<file path="src/rtl/alu_result_stage_if.sv">
// Handshake and data bundle between the ALU, the result stage and the memory stage.
// The slave modport is the result stage's view; master is the surrounding pipeline's view.
interface alu_result_stage_if #(
    parameter int DW = 32,
    parameter int RW = 5
);
    logic          in_valid;
    logic          in_ready;
    logic [DW-1:0] alu_out;
    logic          alu_zero;
    logic          alu_negative;
    logic          alu_overflow;
    logic          ovf_trap_en;
    logic [RW-1:0] rd;
    logic          regwr;
    logic [DW-1:0] inst_pc;
    logic          flush;
    logic          out_valid;
    logic          out_ready;
    logic [DW-1:0] out_data;
    logic          out_zero;
    logic          out_negative;
    logic [RW-1:0] out_rd;
    logic          out_regwr;
    logic          exc_pulse;
    logic [DW-1:0] exc_pc;

    modport slave (
        input  in_valid, alu_out, alu_zero, alu_negative, alu_overflow,
               ovf_trap_en, rd, regwr, inst_pc, flush, out_ready,
        output in_ready, out_valid, out_data, out_zero, out_negative,
               out_rd, out_regwr, exc_pulse, exc_pc
    );

    modport master (
        output in_valid, alu_out, alu_zero, alu_negative, alu_overflow,
               ovf_trap_en, rd, regwr, inst_pc, flush, out_ready,
        input  in_ready, out_valid, out_data, out_zero, out_negative,
               out_rd, out_regwr, exc_pulse, exc_pc
    );
endinterface

</file>
<file path="src/rtl/alu_result_stage.sv">
// Two-entry result buffer behind the ALU with overflow-trap strobe and a short issue lockout.
// All outputs, including in_ready, come straight from flops.
module alu_result_stage #(
    parameter int DW          = 32,
    parameter int RW          = 5,
    parameter int TRAP_CYCLES = 2
) (
    input  logic              CLK,
    input  logic              nRST,
    alu_result_stage_if.slave bus
);
    typedef enum logic [0:0] {ST_NORMAL = 1'b0, ST_TRAP = 1'b1} state_t;

    typedef struct packed {
        logic [DW-1:0] data;
        logic          zero;
        logic          neg;
        logic [RW-1:0] rd;
        logic          regwr;
    } entry_t;

    localparam logic [3:0] TRAP_INIT = 4'(TRAP_CYCLES);

    state_t        state_r, state_nxt_s;
    logic [3:0]    trap_cnt_r, trap_cnt_nxt_s;
    logic [1:0]    count_r, count_nxt_s;
    entry_t        head_r, head_nxt_s;
    entry_t        tail_r, tail_nxt_s;
    entry_t        in_entry_s;
    logic          in_ready_r;
    logic          out_valid_r;
    logic          exc_pulse_r;
    logic [DW-1:0] exc_pc_r;
    logic          acc_s;
    logic          deq_s;
    logic          ovf_s;
    logic          trap_s;

    assign acc_s  = bus.in_valid && in_ready_r;
    assign deq_s  = out_valid_r && bus.out_ready;
    assign ovf_s  = bus.ovf_trap_en && bus.alu_overflow;
    // A flushed transfer is discarded, so it must not raise a trap either.
    assign trap_s = acc_s && ovf_s && !bus.flush;

    assign in_entry_s.data  = bus.alu_out;
    assign in_entry_s.zero  = bus.alu_zero;
    assign in_entry_s.neg   = bus.alu_negative;
    assign in_entry_s.rd    = bus.rd;
    assign in_entry_s.regwr = bus.regwr && !ovf_s;

    // Trap lockout FSM: next state and counter.
    always_comb begin
        state_nxt_s    = state_r;
        trap_cnt_nxt_s = trap_cnt_r;
        if (bus.flush) begin
            state_nxt_s    = ST_NORMAL;
            trap_cnt_nxt_s = 4'd0;
        end else begin
            case (state_r)
                ST_NORMAL: begin
                    if (trap_s) begin
                        state_nxt_s    = ST_TRAP;
                        trap_cnt_nxt_s = TRAP_INIT;
                    end else begin
                        state_nxt_s    = ST_NORMAL;
                        trap_cnt_nxt_s = 4'd0;
                    end
                end
                ST_TRAP: begin
                    if (trap_cnt_r <= 4'd1) begin
                        state_nxt_s    = ST_NORMAL;
                        trap_cnt_nxt_s = 4'd0;
                    end else begin
                        state_nxt_s    = ST_TRAP;
                        trap_cnt_nxt_s = trap_cnt_r - 4'd1;
                    end
                end
                default: begin
                    state_nxt_s    = ST_NORMAL;
                    trap_cnt_nxt_s = 4'd0;
                end
            endcase
        end
    end

    // FIFO next-state: head/tail contents and occupancy.
    always_comb begin
        head_nxt_s  = head_r;
        tail_nxt_s  = tail_r;
        count_nxt_s = count_r;
        if (bus.flush) begin
            count_nxt_s = 2'd0;
        end else begin
            case ({acc_s, deq_s})
                2'b10: begin
                    if (count_r == 2'd0) begin
                        head_nxt_s = in_entry_s;
                    end else begin
                        tail_nxt_s = in_entry_s;
                    end
                    count_nxt_s = count_r + 2'd1;
                end
                2'b01: begin
                    head_nxt_s  = tail_r;
                    count_nxt_s = count_r - 2'd1;
                end
                2'b11: begin
                    // Occupancy stays put; the new entry queues behind whatever remains.
                    if (count_r == 2'd2) begin
                        head_nxt_s = tail_r;
                        tail_nxt_s = in_entry_s;
                    end else begin
                        head_nxt_s = in_entry_s;
                    end
                end
                default: begin
                    count_nxt_s = count_r;
                end
            endcase
        end
    end

    // State, storage and registered outputs.
    always_ff @(posedge CLK or negedge nRST) begin
        if (!nRST) begin
            state_r     <= ST_NORMAL;
            trap_cnt_r  <= 4'd0;
            count_r     <= 2'd0;
            head_r      <= '0;
            tail_r      <= '0;
            in_ready_r  <= 1'b1;
            out_valid_r <= 1'b0;
            exc_pulse_r <= 1'b0;
            exc_pc_r    <= '0;
        end else begin
            state_r     <= state_nxt_s;
            trap_cnt_r  <= trap_cnt_nxt_s;
            count_r     <= count_nxt_s;
            head_r      <= head_nxt_s;
            tail_r      <= tail_nxt_s;
            in_ready_r  <= (count_nxt_s != 2'd2) && (state_nxt_s == ST_NORMAL);
            out_valid_r <= (count_nxt_s != 2'd0);
            exc_pulse_r <= trap_s;
            if (trap_s) begin
                exc_pc_r <= bus.inst_pc;
            end else begin
                exc_pc_r <= exc_pc_r;
            end
        end
    end

    assign bus.in_ready     = in_ready_r;
    assign bus.out_valid    = out_valid_r;
    assign bus.out_data     = head_r.data;
    assign bus.out_zero     = head_r.zero;
    assign bus.out_negative = head_r.neg;
    assign bus.out_rd       = head_r.rd;
    assign bus.out_regwr    = head_r.regwr;
    assign bus.exc_pulse    = exc_pulse_r;
    assign bus.exc_pc       = exc_pc_r;
endmodule

</file>
<file path="src/flat_wrapper.sv">
// flat-port wrapper written by rule: the top's interface ports become plain ports
module alu_result_stage_flat 
#(
    parameter int DW          = 32,
    parameter int RW          = 5,
    parameter int TRAP_CYCLES = 2
)
  (CLK, nRST, bus_in_valid, bus_alu_out, bus_alu_zero, bus_alu_negative, bus_alu_overflow, bus_ovf_trap_en, bus_rd, bus_regwr, bus_inst_pc, bus_flush, bus_out_ready, bus_in_ready, bus_out_valid, bus_out_data, bus_out_zero, bus_out_negative, bus_out_rd, bus_out_regwr, bus_exc_pulse, bus_exc_pc);
  alu_result_stage_if #(.DW(DW), .RW(RW)) bus_i ();
  input  logic CLK;
  input  logic nRST;
  input wire logic [$bits(bus_i.in_valid)-1:0] bus_in_valid;
  input wire logic [$bits(bus_i.alu_out)-1:0] bus_alu_out;
  input wire logic [$bits(bus_i.alu_zero)-1:0] bus_alu_zero;
  input wire logic [$bits(bus_i.alu_negative)-1:0] bus_alu_negative;
  input wire logic [$bits(bus_i.alu_overflow)-1:0] bus_alu_overflow;
  input wire logic [$bits(bus_i.ovf_trap_en)-1:0] bus_ovf_trap_en;
  input wire logic [$bits(bus_i.rd)-1:0] bus_rd;
  input wire logic [$bits(bus_i.regwr)-1:0] bus_regwr;
  input wire logic [$bits(bus_i.inst_pc)-1:0] bus_inst_pc;
  input wire logic [$bits(bus_i.flush)-1:0] bus_flush;
  input wire logic [$bits(bus_i.out_ready)-1:0] bus_out_ready;
  output wire logic [$bits(bus_i.in_ready)-1:0] bus_in_ready;
  output wire logic [$bits(bus_i.out_valid)-1:0] bus_out_valid;
  output wire logic [$bits(bus_i.out_data)-1:0] bus_out_data;
  output wire logic [$bits(bus_i.out_zero)-1:0] bus_out_zero;
  output wire logic [$bits(bus_i.out_negative)-1:0] bus_out_negative;
  output wire logic [$bits(bus_i.out_rd)-1:0] bus_out_rd;
  output wire logic [$bits(bus_i.out_regwr)-1:0] bus_out_regwr;
  output wire logic [$bits(bus_i.exc_pulse)-1:0] bus_exc_pulse;
  output wire logic [$bits(bus_i.exc_pc)-1:0] bus_exc_pc;
  assign bus_i.in_valid = bus_in_valid;
  assign bus_i.alu_out = bus_alu_out;
  assign bus_i.alu_zero = bus_alu_zero;
  assign bus_i.alu_negative = bus_alu_negative;
  assign bus_i.alu_overflow = bus_alu_overflow;
  assign bus_i.ovf_trap_en = bus_ovf_trap_en;
  assign bus_i.rd = bus_rd;
  assign bus_i.regwr = bus_regwr;
  assign bus_i.inst_pc = bus_inst_pc;
  assign bus_i.flush = bus_flush;
  assign bus_i.out_ready = bus_out_ready;
  assign bus_in_ready = bus_i.in_ready;
  assign bus_out_valid = bus_i.out_valid;
  assign bus_out_data = bus_i.out_data;
  assign bus_out_zero = bus_i.out_zero;
  assign bus_out_negative = bus_i.out_negative;
  assign bus_out_rd = bus_i.out_rd;
  assign bus_out_regwr = bus_i.out_regwr;
  assign bus_exc_pulse = bus_i.exc_pulse;
  assign bus_exc_pc = bus_i.exc_pc;
  alu_result_stage #(.DW(DW), .RW(RW), .TRAP_CYCLES(TRAP_CYCLES)) u_core (.CLK(CLK), .nRST(nRST), .bus(bus_i));
endmodule
</file>
<file path="config.mk">
export PLATFORM = ihp-sg13g2
export DESIGN_NAME = alu_result_stage_flat
export DESIGN_NICKNAME = d
export VERILOG_FILES = /design/src/rtl/alu_result_stage_if.sv /design/src/rtl/alu_result_stage.sv /design/src/flat_wrapper.sv
export SDC_FILE = /design/constraint.sdc
export NUM_CORES = 1
export LEC_CHECK = 0
export BUFFER_PORTS_ARGS = -buffer_cell sg13g2_buf_2
export CORE_MARGIN = 18
export CORE_UTILIZATION = 30
export CTS_CLUSTER_DIAMETER = 120
export DETAILED_ROUTE_END_ITERATION = 10
export GPL_ROUTABILITY_DRIVEN = 0
export GPL_TIMING_DRIVEN = 0
export HOLD_SLACK_MARGIN = 0.06
export PLACE_DENSITY = 0.59
export SLEW_MARGIN = 10
export SYNTH_ARGS = -nofsm -noshare
export SYNTH_HDL_FRONTEND = slang
export SYNTH_SLANG_ARGS = --single-unit
</file>
<file path="constraint.sdc">
create_clock -name CLK -period 1.6 [get_ports CLK]
set_input_delay 0.16 -clock CLK [delete_from_list [all_inputs] [get_ports CLK]]
set_output_delay 0.16 -clock CLK [all_outputs]
set_load 0.01 [all_outputs]
</file>
; ---- Yosys cells after proc, flatten, opt, wreduce, memory -nomap -nowiden
; Index checks and enable logic that the tools add are counted.
[totals]
regBits = 122
in_bits = 79
out_inout_bits = 75
word_cells = 63
[op_classes]
addsub = 3
magnitude_cmp = 1
n_eq_ne = 8
mux = 16
bitwise = 3
reduce_logical = 15
[op_table]
columns = operator, n
row1 = 40-bit 2-to-1 mux, 4
row2 = 40-bit case mux with 3 select lines, 1
row3 = 40-bit case mux with 2 select lines, 1
row4 = 4-bit 2-to-1 mux, 2
row5 = 4-bit case mux with 2 select lines, 1
row6 = 1-bit logical AND, 7
row7 = 2-bit equality test (second input constant), 3
row8 = 4-bit by 1-bit <= comparator with 1-bit output (second input constant), 1
row9 = 2-bit 2-to-1 mux, 2
row10 = 2-bit by 1-bit inequality test with 1-bit output (second input constant), 2
row11 = 2-bit inequality test (second input constant), 2
row12 = 2-bit case mux with 2 select lines, 1
row13 = 4-bit AND reduction, 1
row14 = 2-bit nonzero test, 2
row15 = 4-bit by 1-bit subtractor with 4-bit output (second input constant), 1
row16 = 1-bit 2-to-1 mux, 3
row17 = 1-bit NOT, 3
row18 = 3-bit AND reduction, 1
row19 = 3-bit nonzero test, 1
row20 = 2-bit by 1-bit adder with 2-bit output (second input constant), 1
row21 = 2-bit by 1-bit equality test with 1-bit output (second input constant), 1
row22 = 1-bit logical NOT, 2
row23 = 2-bit logical NOT, 1
row24 = 1-bit case mux with 2 select lines, 1
row25 = 2-bit by 1-bit subtractor with 2-bit output (second input constant), 1

; ---- Logic depth before layout (Yosys ltp)
; Gate-level depths: netlist (run 1).
[logic_depth]
ltp_word = 8
depth_mapped = 6
mapped_depth_nobuf = 4

; ---- Least setup slack after synthesis (run 1)
; OpenSTA, ideal clock, no wires.
[synth_path]
kind = register -> register
startpoint = reg u_core.count_r[0]
endpoint = reg u_core.tail_r[0] (netlist name)
setup_time_ns = 0.122
arrival_ns = 0.953
required_ns = 1.478
slack_ns = 0.525
stages_incl_launch_ff = 6
path_buffers = 2
period_less_slack_ns = 1.075
path_cell_list = dfrbpq_1 -> buf_8 -> and3_1 -> nor4_2 -> buf_8 -> mux2_1
[synth_between]
elab_chain_cells = 3
word_cells_on_any_way = 5
cone_classes = 3 x eq/ne / 2 x reduce/logical
[synth_lines]
columns = item, line_no
row1 = "start, declared", alu_result_stage.sv:26  ; logic [1:0] count_r, count_nxt_s;
row2 = "start signal, assigned", alu_result_stage.sv:138  ; count_r <= count_nxt_s;
row3 = 2-bit equality test or 2-bit logical NOT (tied branches), "alu_result_stage.sv:109, alu_result_stage.sv:96"
row4 = 2-bit by 1-bit inequality test with 1-bit output (no line) or 2-bit inequality test (tied branches), n/a
row5 = 4-bit AND reduction (no line) *, n/a
row6 = "end signal, assigned", alu_result_stage.sv:140  ; tail_r <= tail_nxt_s;
row7 = "end, declared", alu_result_stage.sv:28  ; entry_t tail_r, tail_nxt_s;
; Mark *: on every way between the ends. The rest lies on a longest branch, timed or not.
; A chain may end at the register's enable or synchronous reset.

; ---- Worst setup path after layout (run 1)
[layout_path]
startpoint = reg u_core.count_r[0]
endpoint = reg u_core.head_r, in the netlist u_core.bus.out_rd[3]
[layout_between]
elab_chain_cells = 3
word_cells_on_any_way = 6
cone_classes = 2 x eq/ne / 2 x mux / 2 x reduce/logical
[layout_lines]
columns = item, line_no
row1 = 2-bit equality test or 2-bit logical NOT (tied branches), "alu_result_stage.sv:109, alu_result_stage.sv:96"
row2 = 40-bit 2-to-1 mux or 2-bit by 1-bit inequality test with 1-bit output (tied branches), n/a
row3 = 40-bit case mux with 3 select lines or 3-bit AND reduction (tied branches), n/a
row4 = "end signal, assigned", alu_result_stage.sv:139  ; head_r <= head_nxt_s;
row5 = "end, declared", alu_result_stage.sv:27  ; entry_t head_r, head_nxt_s;
; Several ways; a longest one is shown, not always the timed one.

==> reports/qor.yml, run 1 <==
critical_path:
  worstSetupEndpoint: "u_core.bus.out_rd[3]"
  cp_slowest_cell: "buf_1"
  crit_start: "u_core.count_r[0]"
  timing.rr.end: "u_core.bus.out_rd[3]"
  cp.required_ns: 1.86
  reg2reg_depth: 8
  reg2reg_from: "u_core.count_r[0]"
  endpoint_kind: "register"
  path_buf_inv: 4
  path_cells: "buf_8 > buf_1 > nand2b_1 > a21oi_2 > buf_4 > buf_1 > mux2_1 > mux2_1"
  cp_top_family: "buffers and inverters"
  crit_type: "reg2reg"
  cp_num_cells: 8
  path_max_fanout: 8
  slowest_delay_ns: 0.22
  cp.arrival_ns: 1.76
  startpoint_type: "register"
  reg2reg_slack_ns: 0.10
power:
  p_leak_nw: 1238
  powerDensity_mw_per_mm2: 904.0
  irDropWorstVdd_v: 0.006473
  finalPower_mw: 12.65
clocking:
  clkTransAtPathRegs_ns: 0.02
  cts_buffer_depth: 3
  cts_root_buf: "buf_8"
  clk_latency_ns: 0.38
  cts_sinks: 122
  cts_tree: "built"
  cts_buffers: 49
  h-tree-depth: 5
sta:
  finClkSkew_ns: 0.02456
  tightest_slew_ns: 0.2750
  fin_crit_ns: 1.500
  drv_fanout: 1
  setup_viol: 0
  hold_viol_final: 0
  slew_violations: 0
  finalCritPeriodShare_pct: 93.75
  relSlewSlack_pct: 89.03
  fmax_mhz: 666.7
  rsz0062_at_grt: "no"
detailed_routing:
  drtAntennaViolNets: 0
  drt_iter0_drc: 98
  routed-via-count: 3687
  wirelength_um: 20390
  wl_per_cell_um: 30.67
  drc: 0
  viasPerCell: 5.544
  drtPass1Iterations: 4
floorplanning:
  start_util_pct: 30.30
  die_area_mm2: 0.04612
  dieWidth_um: 214.8
  core_area_mm2: 0.03164
  fp.dieH_um: 214.8
  rows: 47
  tap_cells: 0
  io-pin-count: 154
finish:
  final_common_cell: "buf_2"
  nFillCells: 1794
  synthToLayoutAreaGrowth_pct: 46.02
  antenna_cells: 0
  layout_common_cells: "buf_2 (167), mux2_1 (153), dfrbpq_1 (122), dlygate4sd3_1 (72), buf_8 (43)"
  nNetsFinal: 740
  drive_gt1_share_pct: 35.19
  utilization_pct: 44.24
global_routing:
  grt_max_degree: 17
  first_global_vias: 4401
  grt_overflow: 0
  grt_pass1_wl_um: 30920
  antenna_found_initial: 0
  grt.total_usage_pct: 5.971
logic_synthesis:
  ys_types: 25
  postSynthAreaPerCell_um2: 27.70
  ys_seq_area_share_pct: 62.35
  syn_nets: 425
  syn_inst: 346
  ys_ff_latch: 122
  yosys_warnings: 1
  synthesis.area_mm2: 0.009585
hold_path:
  hold_depth: 3
  hold_path_class: "in2reg"
run:
  drv_cap: 0
placed_design:
  dp_hpwl_um: 15000
  portBuffers: 152
outcome:
  violations: "fanout limit"
  status: "finished, violations left"
## power by group
group	internal [mW]	total, mW	switching (mW)
logic	1.44	2.28	0.843
clock network	2.97	4.14	1.17
registers	5.83	6.23	0.406
## registers in the layout (all words and copies together), names as in the netlist
register                 count
u_core.tail_r               40
u_core.bus.exc_pc           32
u_core.bus.out_data         32
u_core.bus.out_rd            5
u_core.trap_cnt_r            4
u_core.count_r               2
u_core.bus.exc_pulse         1
u_core.bus.in_ready          1
u_core.bus.out_negative      1
u_core.bus.out_regwr         1
u_core.bus.out_valid         1
u_core.bus.out_zero          1
u_core.state_r               1
## per-layer routing
metal	routed length, um	up-vias	GRT usage, %
Metal1	-	1968	-
Metal2	10930	1700	14.19
Metal3	9360	19	10.04
Metal4	102	0	0.07689
Metal5	0	-	0
## metrics by stage
step                hold slack, ns  cell area (um2)  std cells  worst slack (ns)  TNS [ns]
floorplan                   0.2546             9585        346            0.5251         0
global placement            0.2692            10960        498           -0.3393    -35.51
detailed placement          0.2716            11250        537          -0.09252    -2.584
CTS                        0.07452            13990        665          0.001516         0
global route               0.06999            14000        665         0.0005882         0
finish                     0.09386            14000        665            0.1000         0
## worst min path at each step
stage / end / slack, ns / startpoint
3_3_place_gp: u_core.trap_cnt_r[3] / 0.27 / u_core.trap_cnt_r[3]
5_1_grt: u_core.tail_r[36] / 0.07 / nRST
6_report: u_core.tail_r[0] / 0.09 / bus_regwr
4_1_cts: u_core.tail_r[0] / 0.07 / bus_regwr
3_5_place_dp: u_core.trap_cnt_r[3] / 0.27 / u_core.trap_cnt_r[3]
2_1_floorplan: u_core.trap_cnt_r[3] / 0.25 / u_core.trap_cnt_r[3]
## timing repair
| item | in CTS | in global routing |
|---|---|---|
| pin swaps | 1 | 0 |
| setup buffers | 1 | 0 |
| endpoints found under the hold margin | 75 | 0 |
| cloned | 0 | 0 |
| hold buffers | 72 | 0 |
| resized for setup | 2 | 5 |
| endpoints found under the setup margin | 46 | 31 |
## worst register-to-register path, stage delays in order, from the launching register on
cell	delay, ns
dfrbpq_1	0.18
buf_8	0.08
buf_1	0.14
nand2b_1	0.13
a21oi_2	0.16
buf_4	0.16
buf_1	0.22
mux2_1	0.22
mux2_1	0.12
## area by class of cell
cell class	instances	area (um2)	area share, %
Multi-Input combinational cell	198	3239	23.14
Inverter	5	27.22	0.1945
Timing Repair Buffer	264	2874	20.53
Buffer	21	342.9	2.450
Clock inverter	6	32.66	0.2333
Clock buffer	49	1504	10.75
Sequential cell	122	5977	42.70
## cells by family (layout without fill, tap and decap cells)
kind of cell | count (synthesis) | count (layout) | synth area share, %
xor gates and xnor gates | 5 | 5 | 0.7571
muxes | 153 | 153 | 28.96
buffers and inverters | 26 | 345 | 3.861
DFF | 122 | 122 | 62.35
and+or+nand+nor | 31 | 31 | 3.029
AOI/OAI and AO/OA | 9 | 9 | 1.041
## cells in the mapped netlist (all sizes together)
master | count | area share, %
nor3 | 5 | 0.47
inv | 5 | 0.28
a21oi | 4 | 0.49
nand2b | 4 | 0.44
o21ai | 3 | 0.28
xnor2 | 2 | 0.30
and2 | 1 | 0.095
nand2 | 4 | 0.30
a221oi | 1 | 0.15
a22oi | 1 | 0.11
xor2 | 3 | 0.45
nor2 | 7 | 0.53
or3 | 1 | 0.13
mux2 | 153 | 29
nor4 | 1 | 0.23
dfrbpq | 122 | 62
nor2b | 3 | 0.28
or2 | 1 | 0.095
buf | 21 | 3.6
nand3 | 2 | 0.19
and3 | 2 | 0.27
(Power assumes the default switching activity.)
==> inputs of run 2 (changes only) <==
- CTS_BUF_LIST: not set -> sg13g2_buf_4
- SKIP_CTS_REPAIR_TIMING: not set -> 1
==> reports/qor.yml, run 2 (same netlist as run 1, synthesis figures left out) <==
global_routing:
  grt_pass1_wl_um: 29330  # was 30,920 um
  antenna_found_initial: 0  # unchanged
  use_metal2_pct: 13.17  # was 14.19%
  use_metal3_pct: 9.930  # was 10.04%
  grt_overflow: 0  # unchanged
  grt.total_usage_pct: 5.700  # was 5.971%
  metal4_usage_pct: 0  # was 0.07689%
  grt_max_degree: 17  # unchanged
  top_usage_layer: "Metal2"  # unchanged
  first_global_vias: 4031  # was 4,401
clocking:
  clk_latency_ns: 0.39  # was 0.38 ns
  cts_buffer_depth: 3  # unchanged
  cts_buffers: 49  # unchanged
  clkTransAtPathRegs_ns: 0.03  # was 0.02 ns
  cts_tree: "built"  # unchanged
  h-tree-depth: 5  # unchanged
  cts_root_buf: "buf_4"  # was buf_8
  cts_sinks: 122  # unchanged
sta:
  hold_viol_final: 0  # unchanged
  whs_ns: 0.1081  # was 0.09386 ns
  fin_setup_tns_ns: 0  # unchanged
  setup_viol: 0  # unchanged
  finClkSkew_ns: 0.01194  # was 0.02456 ns
  drv_fanout: 1  # unchanged
  slew_violations: 0  # unchanged
  fmax_mhz: 672.3  # was 666.7 MHz
  fin_crit_ns: 1.487  # was 1.500 ns
  rsz0062_at_grt: "no"  # unchanged
  finalCritPeriodShare_pct: 92.97  # was 93.75%
  relSlewSlack_pct: 89.21  # was 89.03%
  tightest_slew_ns: 0.2705  # was 0.2750 ns
detailed_routing:
  wirelength_um: 20290  # was 20,390 um
  drt_iter0_drc: 118  # was 98
  viasPerCell: 5.531  # was 5.544
  routed-via-count: 3695  # was 3,687
  drtAntennaViolNets: 0  # unchanged
  drtPass1Iterations: 4  # unchanged
  drc: 0  # unchanged
  wl_per_cell_um: 30.37  # was 30.67 um
finish:
  stdcell_count: 668  # was 665
  regMostFlops: "u_core.tail_r"  # unchanged
  drive_gt1_share_pct: 34.88  # was 35.19%
  multi_input_area_mm2: 0.003239  # unchanged
  final_common_cell: "buf_2"  # unchanged
  synthToLayoutAreaGrowth_pct: 38.20  # was 46.02%
  antenna_cells: 0  # unchanged
  register_area_mm2: 0.005977  # unchanged
  layout_common_cells: "buf_2 (165), mux2_1 (153), dfrbpq_1 (122), dlygate4sd3_1 (73), buf_4 (53)"  # was buf_2 (167), mux2_1 (153), dfrbpq_1 (122), dlygate4sd3_1 (72), buf_8 (43)
  largest_reg_flops: 40  # unchanged
  nNetsFinal: 743  # was 740
  nFillCells: 1852  # was 1,794
critical_path:
  reg2reg_from: "u_core.count_r[0]"  # unchanged
  path_max_fanout: 8  # unchanged
  cp.arrival_ns: 1.75  # was 1.76 ns
  startpoint_type: "register"  # unchanged
  endpoint_kind: "register"  # unchanged
  reg2reg_slack_ns: 0.11  # was 0.10 ns
  timing.rr.end: "u_core.tail_r[0]"  # was u_core.bus.out_rd[3]
  reg2reg_depth: 8  # unchanged
  cp.required_ns: 1.86  # about the same
  crit_type: "reg2reg"  # unchanged
placed_design:
  dp_hpwl_um: 15000  # unchanged
  portBuffers: 152  # unchanged
  place_inst: 537  # unchanged
floorplanning:
  dieWidth_um: 214.8  # unchanged
  die_area_mm2: 0.04612  # unchanged
  io-pin-count: 154  # unchanged
  fp.dieH_um: 214.8  # unchanged
  tap_cells: 0  # unchanged
  core_area_mm2: 0.03164  # unchanged
  start_util_pct: 30.30  # unchanged
  rows: 47  # unchanged
run:
  drv_cap: 0  # unchanged
outcome:
  violations: "fanout limit"  # unchanged
  status: "finished, violations left"  # unchanged
power:
  finalPower_mw: 10.47  # was 12.65 mW
  p_leak_nw: 1258  # was 1238 nW
  irDropWorstVdd_v: 0.005635  # was 0.006473 V
  powerDensity_mw_per_mm2: 790.3  # was 904.0 mW/mm2
hold_path:
  hold_path_class: "in2async"  # was in2reg
## run 2: layout make-up
class                   count  area share (%)
inverters                   5          0.2055
flip-flops and latches    122           45.12
multi-input cells         198           24.45
clock buffers              49           5.369
clock inverters             6          0.2465
repair buffers            267           22.02
plain buffers              21           2.589
## run 2: worst max path at each step
| stage | endpoint | start |
|---|---|---|
| detailed placement | u_core.tail_r[11] | u_core.count_r[0] |
| global route | u_core.tail_r[7] | u_core.count_r[0] |
| finish | u_core.tail_r[0] | u_core.count_r[0] |
| floorplan | u_core.tail_r[0] | u_core.count_r[0] |
| CTS | u_core.tail_r[7] | u_core.count_r[0] |
| global placement | u_core.bus.out_data[14] | nRST |
## run 2: metrics by stage
stage | worst slack [ns] | cell area, um2 | util, %
final | 0.1125 | 13250 | 41.87
after detailed placement | -0.09252 | 11250 | 35.55
after global routing | 0.0006952 | 13250 | 41.87
after global placement | -0.3393 | 10960 | 34.66
after floorplan | 0.5251 | 9585 | -
after CTS | -0.1002 | 11990 | 37.90
## run 2: power by group
part           internal (mW)  switching, mW  total, mW
Clock                   1.12          0.827       1.95
Sequential              5.81          0.410       6.22
Combinational           1.45          0.845       2.29
Total                   8.39           2.08       10.5
## run 2: layer usage
metal / wire, um / vias up / part of all wire, %
Metal5: 7 / - / 0.034
Metal3: 9393 / 12 / 46
Metal2: 10830 / 1707 / 53
Metal4: 63 / 2 / 0.31
Metal1: - / 1974 / -
## run 2: worst max-delay path: stages, from the launching register on
cell      delay [ns]
dfrbpq_1        0.19
buf_8           0.07
buf_1           0.16
nor2_1          0.12
nor4_2          0.17
buf_8           0.13
buf_8           0.08
buf_1           0.24
mux2_1          0.22
==> inputs of run 3 (changes only) <==
- PLACE_DENSITY: 0.59 -> not set
==> reports/qor.yml, run 3 (same netlist as run 1, synthesis figures left out) <==
outcome:
  status: "finished, violations left"  # unchanged
  violations: "fanout limit"  # unchanged
power:
  finalPower_mw: 10.52  # was 10.47 mW
  p_switching_mw: 2.119  # was 2.082 mW
  pwr-share-comb_pct: 22.1  # was 21.9%
  seq_power_share_pct: 59.2  # was 59.4%
  p_leak_nw: 1261  # was 1258 nW
  sw_frac_of_total_pct: 20.16  # was 19.89%
  irDropWorstVdd_v: 0.006884  # was 0.005635 V
  p_clk_share_pct: 18.7  # about the same
  powerDensity_mw_per_mm2: 792.1  # was 790.3 mW/mm2
  power.internal_mw: 8.394  # was 8.386 mW
global_routing:
  grt.total_usage_pct: 5.848  # was 5.700%
  antenna_found_initial: 0  # unchanged
  grt_max_degree: 17  # unchanged
  first_global_vias: 3952  # was 4,031
  grt_pass1_wl_um: 29980  # was 29,330 um
  grt_overflow: 0  # unchanged
critical_path:
  timing.rr.end: "u_core.tail_r[9]"  # was u_core.tail_r[0]
  cp_slowest_cell: "buf_1"  # unchanged
  timing.critical_path.mode_cell: "buf_8"  # unchanged
  reg2reg_slack_ns: 0.13  # was 0.11 ns
  crit_type: "reg2reg"  # unchanged
  reg2reg_from: "u_core.count_r[0]"  # unchanged
  path_cells: "buf_8 > buf_1 > nor2_1 > nor4_2 > buf_8 > buf_8 > buf_1 > mux2_1"  # unchanged
  cp_top_family: "buffers and inverters"  # unchanged
  cp.required_ns: 1.87  # was 1.86 ns
  endpoint_kind: "register"  # unchanged
  slowest_delay_ns: 0.23  # was 0.24 ns
  startpoint_type: "register"  # unchanged
  path_buf_inv: 5  # unchanged
  path_max_fanout: 8  # unchanged
  reg2reg_depth: 8  # unchanged
  cp.arrival_ns: 1.74  # was 1.75 ns
detailed_routing:
  wl_per_cell_um: 31.41  # was 30.37 um
  drc: 0  # unchanged
  wirelength_um: 21020  # was 20,290 um
  routed-via-count: 3763  # was 3,695
  drtPass1Iterations: 4  # unchanged
  drtAntennaViolNets: 0  # unchanged
  drt_iter0_drc: 100  # was 118
  viasPerCell: 5.625  # was 5.531
sta:
  setup_viol: 0  # unchanged
  slew_violations: 0  # unchanged
  fin_crit_ns: 1.472  # was 1.487 ns
  relSlewSlack_pct: 89.39  # was 89.21%
  drv_fanout: 1  # unchanged
  hold_viol_final: 0  # unchanged
  finalCritPeriodShare_pct: 91.98  # was 92.97%
  tightest_slew_ns: 0.2660  # was 0.2705 ns
  fmax_mhz: 679.5  # was 672.3 MHz
  setup_ws_ns: 0.1284  # was 0.1125 ns
  finClkSkew_ns: 0.01025  # was 0.01194 ns
  fin_setup_tns_ns: 0  # unchanged
hold_path:
  hold_path_class: "in2reg"  # was in2async
  worstHoldEndpoint: "u_core.bus.out_valid"
  hold_depth: 4
  hold_start: "bus_in_valid"
floorplanning:
  die_area_mm2: 0.04612  # unchanged
  core_area_mm2: 0.03164  # unchanged
  start_util_pct: 30.30  # unchanged
  dieWidth_um: 214.8  # unchanged
  fp.dieH_um: 214.8  # unchanged
  io-pin-count: 154  # unchanged
  rows: 47  # unchanged
  tap_cells: 0  # unchanged
placed_design:
  dp_hpwl_um: 15440  # was 15,000 um
  place_ws_ns: -0.1465  # was -0.09252 ns
  portBuffers: 152  # unchanged
finish:
  nFillCells: 1845  # was 1,852
  layout_common_cells: "buf_2 (167), mux2_1 (153), dfrbpq_1 (122), dlygate4sd3_1 (73), buf_4 (53)"  # was buf_2 (165), mux2_1 (153), dfrbpq_1 (122), dlygate4sd3_1 (73), buf_4 (53)
  drive_gt1_share_pct: 35.28  # was 34.88%
  largest_reg_flops: 40  # unchanged
  nNetsFinal: 744  # was 743
  regMostFlops: "u_core.tail_r"  # unchanged
  antenna_cells: 0  # unchanged
  synthToLayoutAreaGrowth_pct: 38.48  # was 38.20%
  final_common_cell: "buf_2"  # unchanged
clocking:
  clk_latency_ns: 0.39  # about the same
  cts_buffers: 49  # unchanged
  cts_buffer_depth: 3  # unchanged
  clkTransAtPathRegs_ns: 0.04  # was 0.03 ns
  cts_sinks: 122  # unchanged
  cts_root_buf: "buf_4"  # unchanged
  cts_tree: "built"  # unchanged
  h-tree-depth: 5  # unchanged
run:
  drv_cap: 0  # unchanged
[run 3: cell types whose count changed in the layout (fill, tap and decap cells not counted), sizes merged]
cell	before	now
buf	264	265
[run 3: layout make-up]
| class | instances | area [um2] | area share [%] |
|---|---|---|---|
| timing repair buffer | 268 | 2945 | 22.18 |
| clock buffer | 49 | 711.2 | 5.358 |
| inverter | 5 | 27.22 | 0.2050 |
| multi-input combinational | 198 | 3239 | 24.40 |
| sequential | 122 | 5977 | 45.02 |
| buffer | 21 | 342.9 | 2.583 |
| clock inverter | 6 | 32.66 | 0.2460 |
[run 3: per-stage QoR]
stage	hold slack [ns]	area, um2	util (%)	cells
6_report	0.1413	13270	41.96	669
5_1_grt	0.09644	13270	41.96	669
4_1_cts	-0.06318	11980	37.88	591
3_5_place_dp	0.2766	11240	35.53	536
3_3_place_gp	0.2725	10960	34.66	498
2_1_floorplan	0.2546	9585	-	346
[run 3: metal layers]
metal	vias to the layer above	track usage (%)	part of all wire, %	wire length (um)
Metal5	-	0	0	0
Metal4	0	0	0.42	89
Metal3	20	9.749	44	9305
Metal2	1759	14.07	55	11620
Metal1	1984	-	-	-
[run 3: worst max path at each step]
stage / from / to / cells after the start
floorplan: u_core.count_r[0] / u_core.tail_r[0] / 5
global placement: nRST / u_core.bus.out_data[17] / 1
detailed placement: u_core.count_r[0] / u_core.tail_r[9] / 7
CTS: u_core.count_r[0] / u_core.tail_r[9] / 7
global route: u_core.count_r[0] / u_core.tail_r[9] / 8
finish: u_core.count_r[0] / u_core.tail_r[9] / 8
[run 3: power by group through the flow]
| stage | sequential, mW | combinational [mW] | clock, mW |
|---|---|---|---|
| after global placement | 6.24 | 2.13 | 0 |
| after CTS | 6.24 | 2.23 | 2.01 |
| after floorplan | 6.31 | 1.13 | 0 |
| after detailed placement | 6.26 | 2.23 | 0 |
| after global routing | 6.33 | 2.51 | 2.17 |
| final | 6.22 | 2.33 | 1.96 |
[run 3: worst register-to-register path, stage by stage (launching register included)]
cell	delay [ns]
dfrbpq_1	0.19
buf_8	0.07
buf_1	0.15
nor2_1	0.11
nor4_2	0.16
buf_8	0.13
buf_8	0.08
buf_1	0.23
mux2_1	0.22
